`config.mk`:
```
export PLATFORM = ihp-sg13g2
export DESIGN_NAME = pipe_hazard_ctrl
export DESIGN_NICKNAME = d
export VERILOG_FILES = /design/src/rtl/pipe_hazard_ctrl.sv
export SDC_FILE = /design/constraint.sdc
export NUM_CORES = 1
export LEC_CHECK = 0
export BUFFER_PORTS_ARGS = -buffer_cell sg13g2_buf_1
export CAP_MARGIN = 20
export CORE_AREA = 18 18 199 202
export CTS_CLUSTER_DIAMETER = 30
export CTS_CLUSTER_SIZE = 5
export DETAILED_ROUTE_END_ITERATION = 10
export DIE_AREA = 0 0 217 220
export GPL_ROUTABILITY_DRIVEN = 0
export MAX_ROUTING_LAYER = Metal4
export PLACE_DENSITY = 0.46
export SLEW_MARGIN = 20
export SYNTH_ARGS = -nofsm -noshare
export SYNTH_HDL_FRONTEND = slang
export SYNTH_SLANG_ARGS = --single-unit
```
`constraint.sdc`:
```
create_clock -name clk -period 2.9 [get_ports clk]
set_clock_uncertainty 0.1 [all_clocks]
set_input_delay 0.29 -clock clk [delete_from_list [all_inputs] [get_ports clk]]
set_output_delay 0.29 -clock clk [all_outputs]
set_load 0.01 [all_outputs]
```
`src/rtl/pipe_hazard_ctrl.sv`:
```
// Pipeline hazard controller: scoreboard of post-decode stages,
// forwarding select, load-use stall, redirect flush and halt drain.
module pipe_hazard_ctrl #(
    parameter int DEPTH          = 3,
    parameter int REG_BITS       = 5,
    parameter int LOAD_READY     = 2,
    parameter int REDIRECT_STAGE = 1,
    parameter int CNT_W          = 32
) (
    input  logic                clk,
    input  logic                reset,
    input  logic                id_valid,
    input  logic [REG_BITS-1:0] id_rs1,
    input  logic [REG_BITS-1:0] id_rs2,
    input  logic [REG_BITS-1:0] id_rd,
    input  logic                id_uses_rs1,
    input  logic                id_uses_rs2,
    input  logic                id_regwrite,
    input  logic                id_memread,
    input  logic                id_halt,
    input  logic                redirect,
    output logic                pc_en,
    output logic                if_id_en,
    output logic                if_id_flush,
    output logic                id_ex_flush,
    output logic [DEPTH-1:0]    flush_mask,
    output logic [DEPTH-1:0]    fwd_a,
    output logic [DEPTH-1:0]    fwd_b,
    output logic                stall,
    output logic                halted,
    output logic [CNT_W-1:0]    stall_cnt,
    output logic [CNT_W-1:0]    flush_cnt
);

    typedef enum logic [1:0] {
        RUN    = 2'd0,
        DRAIN  = 2'd1,
        HALTED = 2'd2
    } state_e;

    typedef struct packed {
        logic                valid;
        logic [REG_BITS-1:0] rd;
        logic                regwrite;
        logic                is_load;
    } sb_entry_t;

    sb_entry_t [DEPTH-1:0] sb_q;
    sb_entry_t [DEPTH-1:0] sb_d;

    state_e state_q;
    state_e state_d;

    logic [CNT_W-1:0] stall_cnt_q;
    logic [CNT_W-1:0] stall_cnt_d;
    logic [CNT_W-1:0] flush_cnt_q;
    logic [CNT_W-1:0] flush_cnt_d;

    logic [DEPTH-1:0] hit_a;
    logic [DEPTH-1:0] hit_b;
    logic [DEPTH-1:0] sel_a;
    logic [DEPTH-1:0] sel_b;
    logic [DEPTH-1:0] load_early;
    logic [DEPTH-1:0] valid_vec;
    logic             haz_a;
    logic             haz_b;
    logic             redir_eff;
    logic             sb_empty;
    logic             issue;
    logic             in_run;

    // Keep only the youngest (lowest-index) producer of a register.
    function automatic logic [DEPTH-1:0] pick_lowest(
        input logic [DEPTH-1:0] v
    );
        logic [DEPTH-1:0] r;
        logic             found;
        r     = '0;
        found = 1'b0;
        for (int k = 0; k < DEPTH; k++) begin
            if (v[k] && !found) begin
                r[k]  = 1'b1;
                found = 1'b1;
            end
        end
        return r;
    endfunction

    assign in_run = (state_q == RUN);

    // A halted core has no speculative work left, so redirect is dropped.
    assign redir_eff = redirect && (state_q != HALTED);

    // Per-entry source matches and loads whose data is not yet available.
    always_comb begin
        hit_a      = '0;
        hit_b      = '0;
        load_early = '0;
        valid_vec  = '0;
        for (int k = 0; k < DEPTH; k++) begin
            valid_vec[k] = sb_q[k].valid;
            hit_a[k] = id_uses_rs1 && sb_q[k].valid
                    && sb_q[k].regwrite
                    && (sb_q[k].rd == id_rs1)
                    && (id_rs1 != '0);
            hit_b[k] = id_uses_rs2 && sb_q[k].valid
                    && sb_q[k].regwrite
                    && (sb_q[k].rd == id_rs2)
                    && (id_rs2 != '0);
            load_early[k] = sb_q[k].is_load && (k < LOAD_READY);
        end
    end

    assign sel_a = pick_lowest(hit_a);
    assign sel_b = pick_lowest(hit_b);

    assign haz_a = |(sel_a & load_early);
    assign haz_b = |(sel_b & load_early);

    // A not-yet-ready load source reads nothing; the stall covers it.
    assign fwd_a = haz_a ? '0 : sel_a;
    assign fwd_b = haz_b ? '0 : sel_b;

    assign stall = id_valid && in_run && !redirect && (haz_a || haz_b);

    assign sb_empty = ~|valid_vec;

    assign issue = id_valid && !stall && !redirect && in_run && !id_halt;

    // Squash the stages younger than the resolving branch.
    always_comb begin
        flush_mask = '0;
        for (int k = 0; k < DEPTH; k++) begin
            flush_mask[k] = redir_eff && (k < REDIRECT_STAGE);
        end
    end

    // Scoreboard shift: older stages always advance, decode fills entry 0.
    always_comb begin
        sb_d = '0;
        if (issue) begin
            sb_d[0].valid    = 1'b1;
            sb_d[0].rd       = id_rd;
            sb_d[0].regwrite = id_regwrite;
            sb_d[0].is_load  = id_memread;
        end
        for (int k = 1; k < DEPTH; k++) begin
            sb_d[k] = sb_q[k-1];
            if (redir_eff && (k <= REDIRECT_STAGE)) begin
                sb_d[k] = '0;
            end
        end
    end

    // Run/drain/halt sequencing; a redirect in drain cancels the halt.
    always_comb begin
        state_d = state_q;
        unique case (state_q)
            RUN: begin
                if (id_valid && id_halt && !stall && !redirect) begin
                    state_d = DRAIN;
                end
            end
            DRAIN: begin
                if (redirect) begin
                    state_d = RUN;
                end else if (sb_empty) begin
                    state_d = HALTED;
                end
            end
            HALTED: begin
                state_d = HALTED;
            end
            default: begin
                state_d = RUN;
            end
        endcase
    end

    // Front-end enables and flushes derived from state, stall, redirect.
    // In drain the PC enable stays low; the redirect target path
    // loads the PC on its own.
    always_comb begin
        pc_en       = 1'b1;
        if_id_en    = 1'b1;
        if_id_flush = 1'b0;
        id_ex_flush = 1'b0;
        halted      = 1'b0;
        unique case (state_q)
            RUN: begin
                if (redirect) begin
                    if_id_flush = 1'b1;
                    id_ex_flush = 1'b1;
                end else if (stall) begin
                    pc_en       = 1'b0;
                    if_id_en    = 1'b0;
                    id_ex_flush = 1'b1;
                end
            end
            DRAIN: begin
                pc_en       = 1'b0;
                if_id_en    = 1'b0;
                id_ex_flush = 1'b1;
                if (redirect) begin
                    if_id_flush = 1'b1;
                end
            end
            HALTED: begin
                pc_en       = 1'b0;
                if_id_en    = 1'b0;
                id_ex_flush = 1'b1;
                halted      = 1'b1;
            end
            default: begin
                pc_en    = 1'b1;
                if_id_en = 1'b1;
            end
        endcase
    end

    // Saturating event counters.
    always_comb begin
        stall_cnt_d = stall_cnt_q;
        flush_cnt_d = flush_cnt_q;
        if (stall && (stall_cnt_q != '1)) begin
            stall_cnt_d = stall_cnt_q + CNT_W'(1);
        end
        if (redir_eff && (flush_cnt_q != '1)) begin
            flush_cnt_d = flush_cnt_q + CNT_W'(1);
        end
    end

    assign stall_cnt = stall_cnt_q;
    assign flush_cnt = flush_cnt_q;

    // State registers with immediate clear on reset.
    always_ff @(posedge clk or posedge reset) begin
        if (reset) begin
            sb_q        <= '0;
            state_q     <= RUN;
            stall_cnt_q <= '0;
            flush_cnt_q <= '0;
        end else begin
            sb_q        <= sb_d;
            state_q     <= state_d;
            stall_cnt_q <= stall_cnt_d;
            flush_cnt_q <= flush_cnt_d;
        end
    end

endmodule
```
==> results of run 1 <==
[power by group]
group / switching, mW / internal, mW / total, mW
logic: 0.138 / 0.0918 / 0.230
clock network: 0.391 / 0.832 / 1.23
registers: 0.0522 / 1.76 / 1.81
[metal layers]
metal / vias to the layer above / track usage [%] / part of all wire (%)
Metal2: 1460 / 12.2 / 55
Metal4: 0 / 0.131 / 1.3
Metal5: - / - / 0
Metal1: 1735 / - / -
Metal3: 38 / 7.51 / 43
[placed cells by master, fill, tap and decap left out, types with 16 or more instances in the layout]
cell type and count:
sg13g2_buf_16 16, sg13g2_nand4_1 30, sg13g2_nand3_1 25, sg13g2_buf_1 119
sg13g2_dfrbpq_1 89, sg13g2_and2_1 33, sg13g2_inv_1 24, sg13g2_xor2_1 37
sg13g2_xnor2_1 50, sg13g2_nand2_1 26
[worst max-delay path, cell delays in order, from the launching register on]
cell and delay (ps):
sg13g2_dfrbpq_1 220, sg13g2_or2_1 130, sg13g2_a221oi_1 300, sg13g2_nand2_2 130
sg13g2_a22oi_1 150, sg13g2_o21ai_1 210, sg13g2_nand2_1 110, sg13g2_inv_1 60
sg13g2_nor3_1 130, sg13g2_buf_1 130
[state kept, by name, summed over array words and instances, names as in the netlist]
register    flops
flush_cnt      32
load_early      2
sb_d            7
sb_q           14
stall_cnt      32
state_q         2
[worst min path at each step]
stage                     cells after the start               start  slack, ps                  to
after floorplan                               0  sb_d[17]$_DFF_PP0_         90  sb_q[17]$_DFF_PP0_
after global placement                        0  sb_d[17]$_DFF_PP0_        100  sb_q[17]$_DFF_PP0_
after detailed placement                      0  sb_d[17]$_DFF_PP0_        110  sb_q[17]$_DFF_PP0_
after CTS                                     2            id_rd[3]         30   sb_q[5]$_DFF_PP0_
after global routing                          2            id_rd[0]         30   sb_q[2]$_DFF_PP0_
final                                         2         id_regwrite         50   sb_q[1]$_DFF_PP0_
[layout make-up]
class | count | area share [%]
flip-flops and latches | 89 | 46.0
multi-input cells | 289 | 35.3
repair buffers | 120 | 9.21
clock buffers | 17 | 7.91
inverters | 18 | 1.05
clock inverters | 7 | 0.402
tie cells | 2 | 0.153
[per-stage QoR]
step | hold slack [ps] | setup slack, ps | utilization, % | total power [mW]
global placement | 103 | 685 | 26.5 | 2.05
CTS | 29.7 | 575 | 28.9 | 3.31
global route | 28.0 | 389 | 28.9 | 3.38
detailed placement | 108 | 619 | 26.5 | 2.06
floorplan | 93.2 | 764 | - | 1.97
finish | 52.8 | 644 | 28.9 | 3.26
[kinds of logic (layout without fill, tap and decap cells)]
kind of cell / count (synthesis) / count (layout) / synth area share, %
and+or+nand+nor: 184 / 184 / 23.1
DFF: 89 / 89 / 54.2
xor gates and xnor gates: 87 / 87 / 15.7
AOI/OAI and AO/OA: 15 / 15 / 2.05
buffers and inverters: 36 / 162 / 4.21
muxes: 3 / 3 / 0.676
other: 1 / 2 / 0.0902
==> results.md, run 1 <==
Floorplanning:
- The floorplan has 48 rows.
- The I/O pin total is 103.
- The number of tap cells inserted is 0.
- The horizontal die dimension is 217 um.
- The initial core utilization is 24.6%.
- The floorplan step defined a die boundary enclosing 0.0477 mm2.
- Measured along the y axis, the die boundary spans 220 um.
- The total core area is 0.0327 mm2.

Critical path:
- The launch point of the critical path is sb_q[6]$_DFF_PP0_.
- The worst setup path category is flip-flop to output pin.
- The worst reg2reg path endpoint is stall_cnt[6]$_DFFE_PP0P_.
- For the worst setup path, the data arrival time is 1870 ps.
- The number of cells on the worst reg-to-reg path is 9.
- The launch point of the worst reg-to-reg path is sb_d[22]$_DFF_PP0_.
- The minimum setup slack among reg-to-reg paths is 880 ps.
- The sort of element at the end of the critical path is an output pin.
- The largest fanout of any net on the critical path is 6.
- The capturing instance or port of the critical path is if_id_en.
- STA puts the critical path data required time at 2510 ps.
- The critical path startpoint category is a flip-flop.

Outcome:
- The final reports fail on fanout limit.
- The run finished, with violations left.

Global route:
- The global route total overflow is 0.
- The overall routing resource usage is 6.70%.
- The global-route wire length before repair is 25300 um.
- Entering global routing, the biggest net connects 17 pins.
- The initial antenna violation count came to 0.
- The number of global-route vias before repair is 3521.

Placed design:
- The count of buffers inserted at the top-level ports is 100.
- Once detailed placement completed, the half-perimeter wirelength came to 13300 um.
- The number of cells after detailed placement is 518.
- The placement-stage cell area is 0.00869 mm2.

STA:
- The routed design could run at a clock period as short as 2260 ps.
- The number of max-fanout violations in the final report was 1.
- Setup repair after global routing left no endpoint under its margin.
- The share of the cycle needed by the critical path after routing is 77.8%.
- The setup violation total in the final timing report is 0.
- The final setup TNS is 0 ps.
- The slew at the pin closest to its max-slew limit is 382 ps.
- Measured against its own limit, the worst slew margin works out to 84.8%.
- Derived from the worst setup path, the maximum achievable clock frequency is 443 MHz.
- The number of failing hold endpoints at the final stage is 0.
- The max-slew violation count is 0.

Synth:
- By count the netlist is led by sg13g2_dfrbpq_1 (89), sg13g2_xnor2_1 (50), sg13g2_xor2_1 (37).
- The biggest area consumer among synthesized cells is sg13g2_dfrbpq_1.
- The synthesized netlist occupies a cell area of 0.00805 mm2.
- The average instance in the mapped netlist occupies 19.4 um2.
- The synthesized instance count is 415.
- After synthesis the netlist holds a flip-flop and latch count of 89.
- Sorting the synthesized cells by area gives the leading types as sg13g2_dfrbpq_1 (54%), sg13g2_xnor2_1 (9.0%), sg13g2_xor2_1 (6.7%).
- After synthesis, the largest area contributor takes up 54.2% of total cell area.
- By instance count, the leading cell after synthesis is sg13g2_dfrbpq_1.
- In this run, distinct cell masters in the synthesized netlist total 41.
- For this run, the register share of the synthesized area comes to 54.2%.
- For this run, the number of Yosys warnings is 1.
- The predominant post-synthesis flop cell is sg13g2_dfrbpq_1.

Cells and area:
- In the final layout, the share of cells above drive strength 1 is 6.46%.
- The number of antenna diodes in the final layout is 0.
- The cell area after layout is 0.00948 mm2.
- In the final layout, flip-flops and latches occupy 0.00436 mm2.
- Excluding fillers, the count of instances in the completed layout stands at 542.
- The multi-input combinational cell area is 0.00334 mm2.
- The layout has 2207 filler cells.
- The area added between synthesis and finish is 17.7%.
- The post-layout net count is 561.

Clock network:
- The post-CTS repair timing setup buffer count is 0.
- In this run the deepest clock path goes through 2 buffers.
- Counting the buffers created by CTS gives 17.
- In this run, post-CTS repair resized a total of 0 instances.
- For the worst-skew pair, the clock arrives at the later sink with an insertion delay of 300 ps.
- The tree is rooted in a sg13g2_buf_8.
- The clock tree from TritonCTS is built.
- The hold buffer count at cts is 0.
- After clock tree synthesis, the clock-pin slew on the worst setup and hold paths is 30 ps.
- CTS built an H-tree with a depth of 4.
- The CTS sink count is 89.

Detailed routing:
- After the first detailed-routing iteration, the DRC count stood at 150.
- Detailed routing placed a total of 7210 um of wire on Metal3.
- The post-route antenna net violation count is 0.
- Before antenna repair, the detailed router went through 6 iterations.
- The detailed router placed 3233 vias in this run.
- In the final routing, the length of wire on Metal2 measures 9180 um.
- The wire length after detailed routing is 16600 um.
- The detailed-route wire length per cell is 30.6 um.
- For this run, design rule violations remaining after detail routing come to 0.
- The post-detailed-route via-to-cell ratio is 5.96.
- The routed design uses 216 um of Metal4 wire.

Power and ir drop:
- The worst-case IR drop observed on VDD is 5770 uV.
- Power spread over the standard cell area amounts to 344 mW/mm2.
- In this run the static leakage power is 1490 nW.

Min path:
- The min-delay analysis places its worst path in the category primary input to flip-flop.

Run:
- The tool flagged a number of max-cap violations equal to 0.
Power figures use the tool's default switching activity.
==> run 2, diff against run 1 <==
- PLACE_DENSITY: 0.46 -> 0.48
- clock period: 2.9 -> 1.95 ns (I/O delays scaled with it)
==> results.md, run 2 (same netlist as run 1, synthesis figures left out) <==
Floorplanning:
- The horizontal die dimension was 217 um (unchanged).
- The total core area is 0.0327 mm2 (unchanged).
- The vertical extent of the die is 220 um (unchanged).
- The number of tap cells inserted is 0 (unchanged).
- The initial core utilization is 24.6% (unchanged).
- The number of placement rows came to 48 (unchanged).
- The area of the die came to 0.0477 mm2 (unchanged).
- The I/O pin total was 103 (unchanged).

Cells and area:
- The area added between synthesis and finish came to 22.8% (was 17.7%).
- The area taken by flip-flops and latches is 0.00437 mm2 (was 0.00436 mm2).
- The most common library cell in the layout ignoring fill and taps is sg13g2_buf_1 (unchanged).
- The share of cells above drive strength 1 is 9.57% (was 6.46%).
- The post-layout net count is 594 (was 561).
- Leading cell types in the layout, fill and taps excluded: sg13g2_buf_1 (136), sg13g2_dfrbpq_1 (85), sg13g2_xnor2_1 (50), sg13g2_xor2_1 (37), sg13g2_and2_1 (33) (was sg13g2_buf_1 (119), sg13g2_dfrbpq_1 (89), sg13g2_xnor2_1 (50), sg13g2_xor2_1 (37), sg13g2_and2_1 (33)).
- The number of antenna cells inserted was 0 (unchanged).
- The number of fillers in the final layout is 2193 (was 2207).
- The cell area after layout is 0.00989 mm2 (was 0.00948 mm2).
- The multi-input combinational cell area is 0.00339 mm2 (was 0.00334 mm2).

STA:
- The worst slew margin relative to its limit is 84.0% (was 84.8%).
- RSZ-0062 raised after global routing: true (was false).
- The number of failing hold endpoints at the final stage is 0 (unchanged).
- The setup slack of the critical path after layout was 129 ps (was 644 ps).
- The final setup TNS is 0 ps (unchanged).
- The smallest clock period supported by the final layout is computed as 1820 ps.
- The slew at the pin closest to its max-slew limit is 402 ps (was 382 ps).
- The share of the cycle needed by the critical path after routing is 93.4%.
- The max-slew violation count is 0 (unchanged).
- The number of max-fanout violations in the final report is 1 (unchanged).
- The setup violation total in the final timing report is 0 (unchanged).
- The maximum clock frequency is 549 MHz.
- The tightest hold margin is 22.6 ps (was 52.8 ps).

Detailed routing:
- The number of design rule violations left after detail routing is 0 (unchanged).
- The first-pass iteration count of the detailed router came to 4 (was 6).
- The wire length after detailed routing came to 16800 um (was 16600 um).
- The post-route antenna net violation count is 0 (unchanged).
- The detailed-route wire length per cell is 29.3 um (was 30.6 um).
- The post-detailed-route via-to-cell ratio was 5.87 (was 5.96).
- The number of violations reported at the end of detailed-routing iteration 0 is 156 (was 150).
- The via total after detailed routing came to 3376 (was 3233).

Power and ir drop:
- The power density of the placed cells is 494 mW/mm2 (was 344 mW/mm2).
- The highest ir drop seen on vdd is 10000 uV (was 5770 uV).
- The standby leakage power is 1480 nW (was 1490 nW).

Min path:
- The depth of the worst hold-timing path is 2 (unchanged).
- The type of the tightest min-delay check is primary input to flip-flop (unchanged).

Global route:
- The number of global-route vias before repair is 3684 (was 3521).
- The overall routing resource usage is 6.74% (was 6.70%).
- The largest net degree at the start of global routing is 17 (unchanged).
- The global-route wire length before repair is 25800 um (was 25300 um).
- The global route total overflow is 0 (unchanged).
- The initial antenna violation count was 0 (unchanged).

Placed design:
- The worst slack after detailed placement is 13.2 ps (was 619 ps).
- The HPWL after detailed placement is 13400 um (was 13300 um).
- The placement-stage cell area is 0.00882 mm2 (was 0.00869 mm2).
- The count of buffers inserted at the top-level ports is 100 (unchanged).

Clock network:
- The CTS sink count came to 89 (unchanged).
- The clock tree from TritonCTS is built (unchanged).
- The clock root buffer is sg13g2_buf_8 (unchanged).
- The source-to-sink clock delay at the later pin of the worst-skew pair is 300 ps (about the same).
- The total clock buffers created by CTS is 17 (unchanged).
- The clock-pin slew on the worst setup and hold paths came to 30 ps (about the same).
- The maximum number of buffers from clock root to sink came to 2 (unchanged).
- The H-tree level count is 4 (unchanged).

Run:
- The number of maximum-capacitance constraint violations is 0 (unchanged).

Critical path:
- The number of cells traversed by the worst register-to-register path was 10 (was 9).
- The worst endpoint required time was 1650 ps (was 2510 ps).
- The critical path startpoint category is a flip-flop (unchanged).
- The sort of element at the end of the critical path is an output pin (unchanged).
- The arrival time of data at the critical path endpoint came to 1530 ps (was 1870 ps).
- The largest fanout of any net on the critical path is 4 (was 6).
- The worst setup path category is flip-flop to output pin (unchanged).

Outcome:
- Result of the run: finished with violations (unchanged).
- Violations in the final reports: fanout limit (unchanged).
==> run 2: area by class of cell <==
type	instances	area share (%)
sequential	89	44.2
inverter	18	1.05
clock inverter	7	0.385
multi-input combinational	289	34.3
clock buffer	17	7.58
tie	2	0.147
timing repair buffer	153	12.4
==> run 2: metal layers <==
layer   routed length (um)  GRT usage [%]
Metal5                   0              -
Metal3                7510           7.88
Metal4                 183              0
Metal2                9140           12.0
==> run 2: metrics by stage <==
| stage | instances | total power [mW] | utilization [%] |
|---|---|---|---|
| after floorplan | 416 | 2.92 | - |
| after global placement | 533 | 3.06 | 26.9 |
| after detailed placement | 533 | 3.07 | 26.9 |
| after CTS | 571 | 4.93 | 29.9 |
| after global routing | 575 | 5.06 | 30.2 |
| final | 575 | 4.88 | 30.2 |
==> run 2: path summary, 6_finish.rpt <==
kind	startpoint	to	slack, ps
max	sb_q[6]$_DFF_PP0_	id_ex_flush	130
min	id_halt	sb_q[7]$_DFF_PP0_	20
max reg2reg	sb_q[6]$_DFF_PP0_	stall_cnt[26]$_DFFE_PP0P_	190
min reg2reg	sb_d[17]$_DFF_PP0_	sb_q[17]$_DFF_PP0_	100
max in group asynchronous	reset	flush_cnt[3]$_DFFE_PP0P_	1130
min in group asynchronous	reset	stall_cnt[4]$_DFFE_PP0P_	90
==> run 2: timing repair <==
item | in CTS | in global routing
pin swaps | 6 | 14
hold buffers | 7 | 0
endpoints found under the setup margin | 4 | 33
hold endpoints to repair | 7 | 0
gates resized for setup | 9 | 10
setup buffers | 7 | 7
==> run 2: power breakdown <==
| part | switching (mW) | internal, mW |
|---|---|---|
| registers | 0.0752 | 2.61 |
| logic | 0.214 | 0.157 |
| clock network | 0.582 | 1.24 |
==> run 2: worst max-delay path, stage by stage, from the launching register on <==
cell and delay, ps:
sg13g2_dfrbpq_2 200, sg13g2_or2_1 110, sg13g2_a221oi_1 210, sg13g2_buf_1 120, sg13g2_a22oi_1 100, sg13g2_nand2b_1 110, sg13g2_o21ai_1 80, sg13g2_nand2_2 110
sg13g2_a22oi_1 90, sg13g2_buf_2 100
==> run 3, diff against run 2 <==
==> constraint.sdc (replaced) <==
create_clock -name clk -period 1.95 [get_ports clk]
set_clock_uncertainty 0.1 [all_clocks]
set_input_delay 0.2925 -clock clk [delete_from_list [all_inputs] [get_ports clk]]
set_output_delay 0.2925 -clock clk [all_outputs]
set_load 0.01 [all_outputs]
==> results.md, run 3 (same netlist as run 1, synthesis figures left out) <==
Outcome:
- Result of the run: finished with violations (unchanged).
- Violations in the final reports: fanout limit, setup timing (was fanout limit).

Placed design:
- The number of cells after detailed placement came to 556 (was 533).
- The HPWL after detailed placement was 13700 um (was 13400 um).
- The count of buffers inserted at the top-level ports was 100 (unchanged).

STA:
- The worst slew margin relative to its limit is 89.1% (was 84.0%).
- The final setup TNS is -7.78 ps (was 0 ps).
- The setup violation total in the final timing report is 1 (was 0).
- The tightest hold margin is 51.9 ps (was 22.6 ps).
- The minimum clock period was 1960 ps (was 1820 ps).
- RSZ-0062 raised after global routing: true (unchanged).
- The max-slew violation count came to 0 (unchanged).
- The number of max-fanout violations in the final report was 1 (unchanged).
- The setup slack of the critical path after layout is -7.78 ps (was 129 ps).
- The maximum clock frequency is 511 MHz (was 549 MHz).
- The slew at the pin closest to its max-slew limit is 273 ps (was 402 ps).
- The number of failing hold endpoints at the final stage is 0 (unchanged).
- The share of the cycle needed by the critical path after routing was 100% (was 93.4%).

Cells and area:
- The number of cells in the finished layout apart from fillers is 593 (was 575).
- The number of fillers in the final layout is 2166 (was 2193).
- The post-layout net count is 612 (was 594).
- The area taken by flip-flops and latches was 0.00438 mm2 (was 0.00437 mm2).
- Leading cell types in the layout, fill and taps excluded: sg13g2_buf_1 (154), sg13g2_dfrbpq_1 (79), sg13g2_xnor2_1 (50), sg13g2_xor2_1 (37), sg13g2_and2_1 (33) (was sg13g2_buf_1 (136), sg13g2_dfrbpq_1 (85), sg13g2_xnor2_1 (50), sg13g2_xor2_1 (37), sg13g2_and2_1 (33)).
- The multi-input combinational cell area came to 0.00339 mm2 (unchanged).
- The area added between synthesis and finish was 24.1% (was 22.8%).
- The share of cells above drive strength 1 is 11.5% (was 9.57%).
- The most common library cell in the layout ignoring fill and taps is sg13g2_buf_1 (unchanged).
- The number of antenna cells inserted is 0 (unchanged).

Detailed routing:
- The detailed-routing wirelength on Metal2 was 9410 um (was 9140 um).
- The post-route antenna net violation count was 0 (unchanged).
- The post-detailed-route via-to-cell ratio is 5.81 (was 5.87).
- The number of violations reported at the end of detailed-routing iteration 0 is 162 (was 156).
- The number of design rule violations left after detail routing is 0 (unchanged).
- The routed length on Metal3 is 7440 um (was 7510 um).
- The detailed-route wire length per cell came to 28.6 um (was 29.3 um).
- The first-pass iteration count of the detailed router is 4 (unchanged).
- The wire length after detailed routing came to 17000 um (was 16800 um).
- The via total after detailed routing is 3444 (was 3376).
- The Metal4 layer wire length in the routed design is 109 um (was 183 um).

Global route:
- The overall routing resource usage is 6.76% (was 6.74%).
- The global route total overflow is 0 (unchanged).
- The initial antenna violation count is 0 (unchanged).
- The global-route wire length before repair is 25900 um (was 25800 um).
- The number of global-route vias before repair came to 3693 (was 3684).
- The largest net degree at the start of global routing was 17 (unchanged).

Clock network:
- The total clock buffers created by CTS is 17 (unchanged).
- The clock root buffer is sg13g2_buf_8 (unchanged).
- The clock tree from TritonCTS was built (unchanged).
- The source-to-sink clock delay at the later pin of the worst-skew pair is 300 ps (about the same).
- The H-tree level count was 4 (unchanged).
- The CTS sink count came to 89 (unchanged).
- The hold buffer count at cts is 0 (was 7).
- The clock-pin slew on the worst setup and hold paths is 30 ps (about the same).
- The maximum number of buffers from clock root to sink is 2 (unchanged).

Floorplanning:
- The number of tap cells inserted was 0 (unchanged).
- The initial core utilization is 24.6% (unchanged).
- The total core area is 0.0327 mm2 (unchanged).
- The vertical extent of the die came to 220 um (unchanged).
- The area of the die is 0.0477 mm2 (unchanged).
- The horizontal die dimension is 217 um (unchanged).
- The I/O pin total was 103 (unchanged).
- The number of placement rows is 48 (unchanged).

Power and ir drop:
- The power density of the placed cells is 488 mW/mm2 (was 494 mW/mm2).
- The power consumption was 4.88 mW (about the same).
- The highest ir drop seen on vdd is 14600 uV (was 10000 uV).
- The standby leakage power is 1470 nW (was 1480 nW).

Run:
- The number of maximum-capacitance constraint violations came to 0 (unchanged).

Critical path:
- The arrival time of data at the critical path endpoint is 1570 ps (was 1530 ps).
- The sort of element at the end of the critical path is an output pin (unchanged).
- The critical path startpoint category is a flip-flop (unchanged).
- The largest fanout of any net on the critical path came to 5 (was 4).
- The worst endpoint required time is 1560 ps (was 1650 ps).
- The worst setup path category is flip-flop to output pin (unchanged).

Min path:
- The type of the tightest min-delay check is primary input to flip-flop (unchanged).
==> run 3: cell count changes in the layout (fill, tap and decap cells not counted), sizes merged <==
cell	before	now
buf	163	188
dlygate4sd3	7	0
==> run 3: where the power goes <==
group          total, mW  switching (mW)  internal, mW
clock               1.81           0.573          1.24
sequential          2.69          0.0756          2.62
combinational      0.376           0.215         0.160
total               4.88           0.864          4.01
==> run 3: critical path, stage by stage (launching register included) <==
cell             delay [ps]
sg13g2_dfrbpq_2         210
sg13g2_nand3_1          100
sg13g2_nor4_2           180
sg13g2_buf_1            100
sg13g2_a22oi_1           80
sg13g2_nand2b_1         100
sg13g2_o21ai_1           40
sg13g2_buf_2            110
sg13g2_nand2_2           70
sg13g2_buf_1             80
sg13g2_a22oi_1           80
sg13g2_buf_2            110
==> run 3: final cells by class <==
cell class,instances,share of cell area [%]
Clock buffer,17,7.50
Clock inverter,7,0.381
Inverter,18,1.04
Multi-Input combinational cell,289,33.9
Sequential cell,89,43.8
Tie cell,2,0.145
Timing Repair Buffer,171,13.2
==> run 3: metrics by stage <==
step	util (%)	instance area, um2	worst slack (ps)
3_3_place_gp	27.6	9030	-79.8
6_report	30.5	9990	-7.78
4_1_cts	30.4	9960	-21.8
5_1_grt	30.5	9990	-166
2_1_floorplan	-	8060	102
3_5_place_dp	27.6	9030	-108
==> run 3: final timing paths <==
| kind | from | to | slack, ps | depth (start not counted) |
|---|---|---|---|---|
| hold reg to reg | sb_d[17]$_DFF_PP0_ | sb_q[17]$_DFF_PP0_ | 100 | 0 |
| hold / removal | id_rd[2] | sb_q[4]$_DFF_PP0_ | 50 | 2 |
| max in group asynchronous | reset | sb_q[21]$_DFF_PP0_ | 1110 | 4 |
| min in group asynchronous | reset | stall_cnt[1]$_DFFE_PP0P_ | 140 | 2 |
| setup reg to reg | sb_q[7]$_DFF_PP0_ | stall_cnt[3]$_DFFE_PP0P_ | 180 | 12 |
| setup / recovery | sb_q[7]$_DFF_PP0_ | id_ex_flush | -8 | 11 |
==> run 3: repair_timing <==
action | CTS | global route
setup buffers | 10 | 6
endpoints found under the setup margin | 4 | 19
resized for setup | 20 | 3
pin swaps | 11 | 6
==> run 3: routing by layer <==
metal | vias up | global-route usage, % | share of wire, %
Metal1 | 1837 | - | -
Metal2 | 1582 | 12.3 | 55
Metal3 | 25 | 7.69 | 44
Metal4 | 0 | 0 | 0.64
Metal5 | - | - | 0
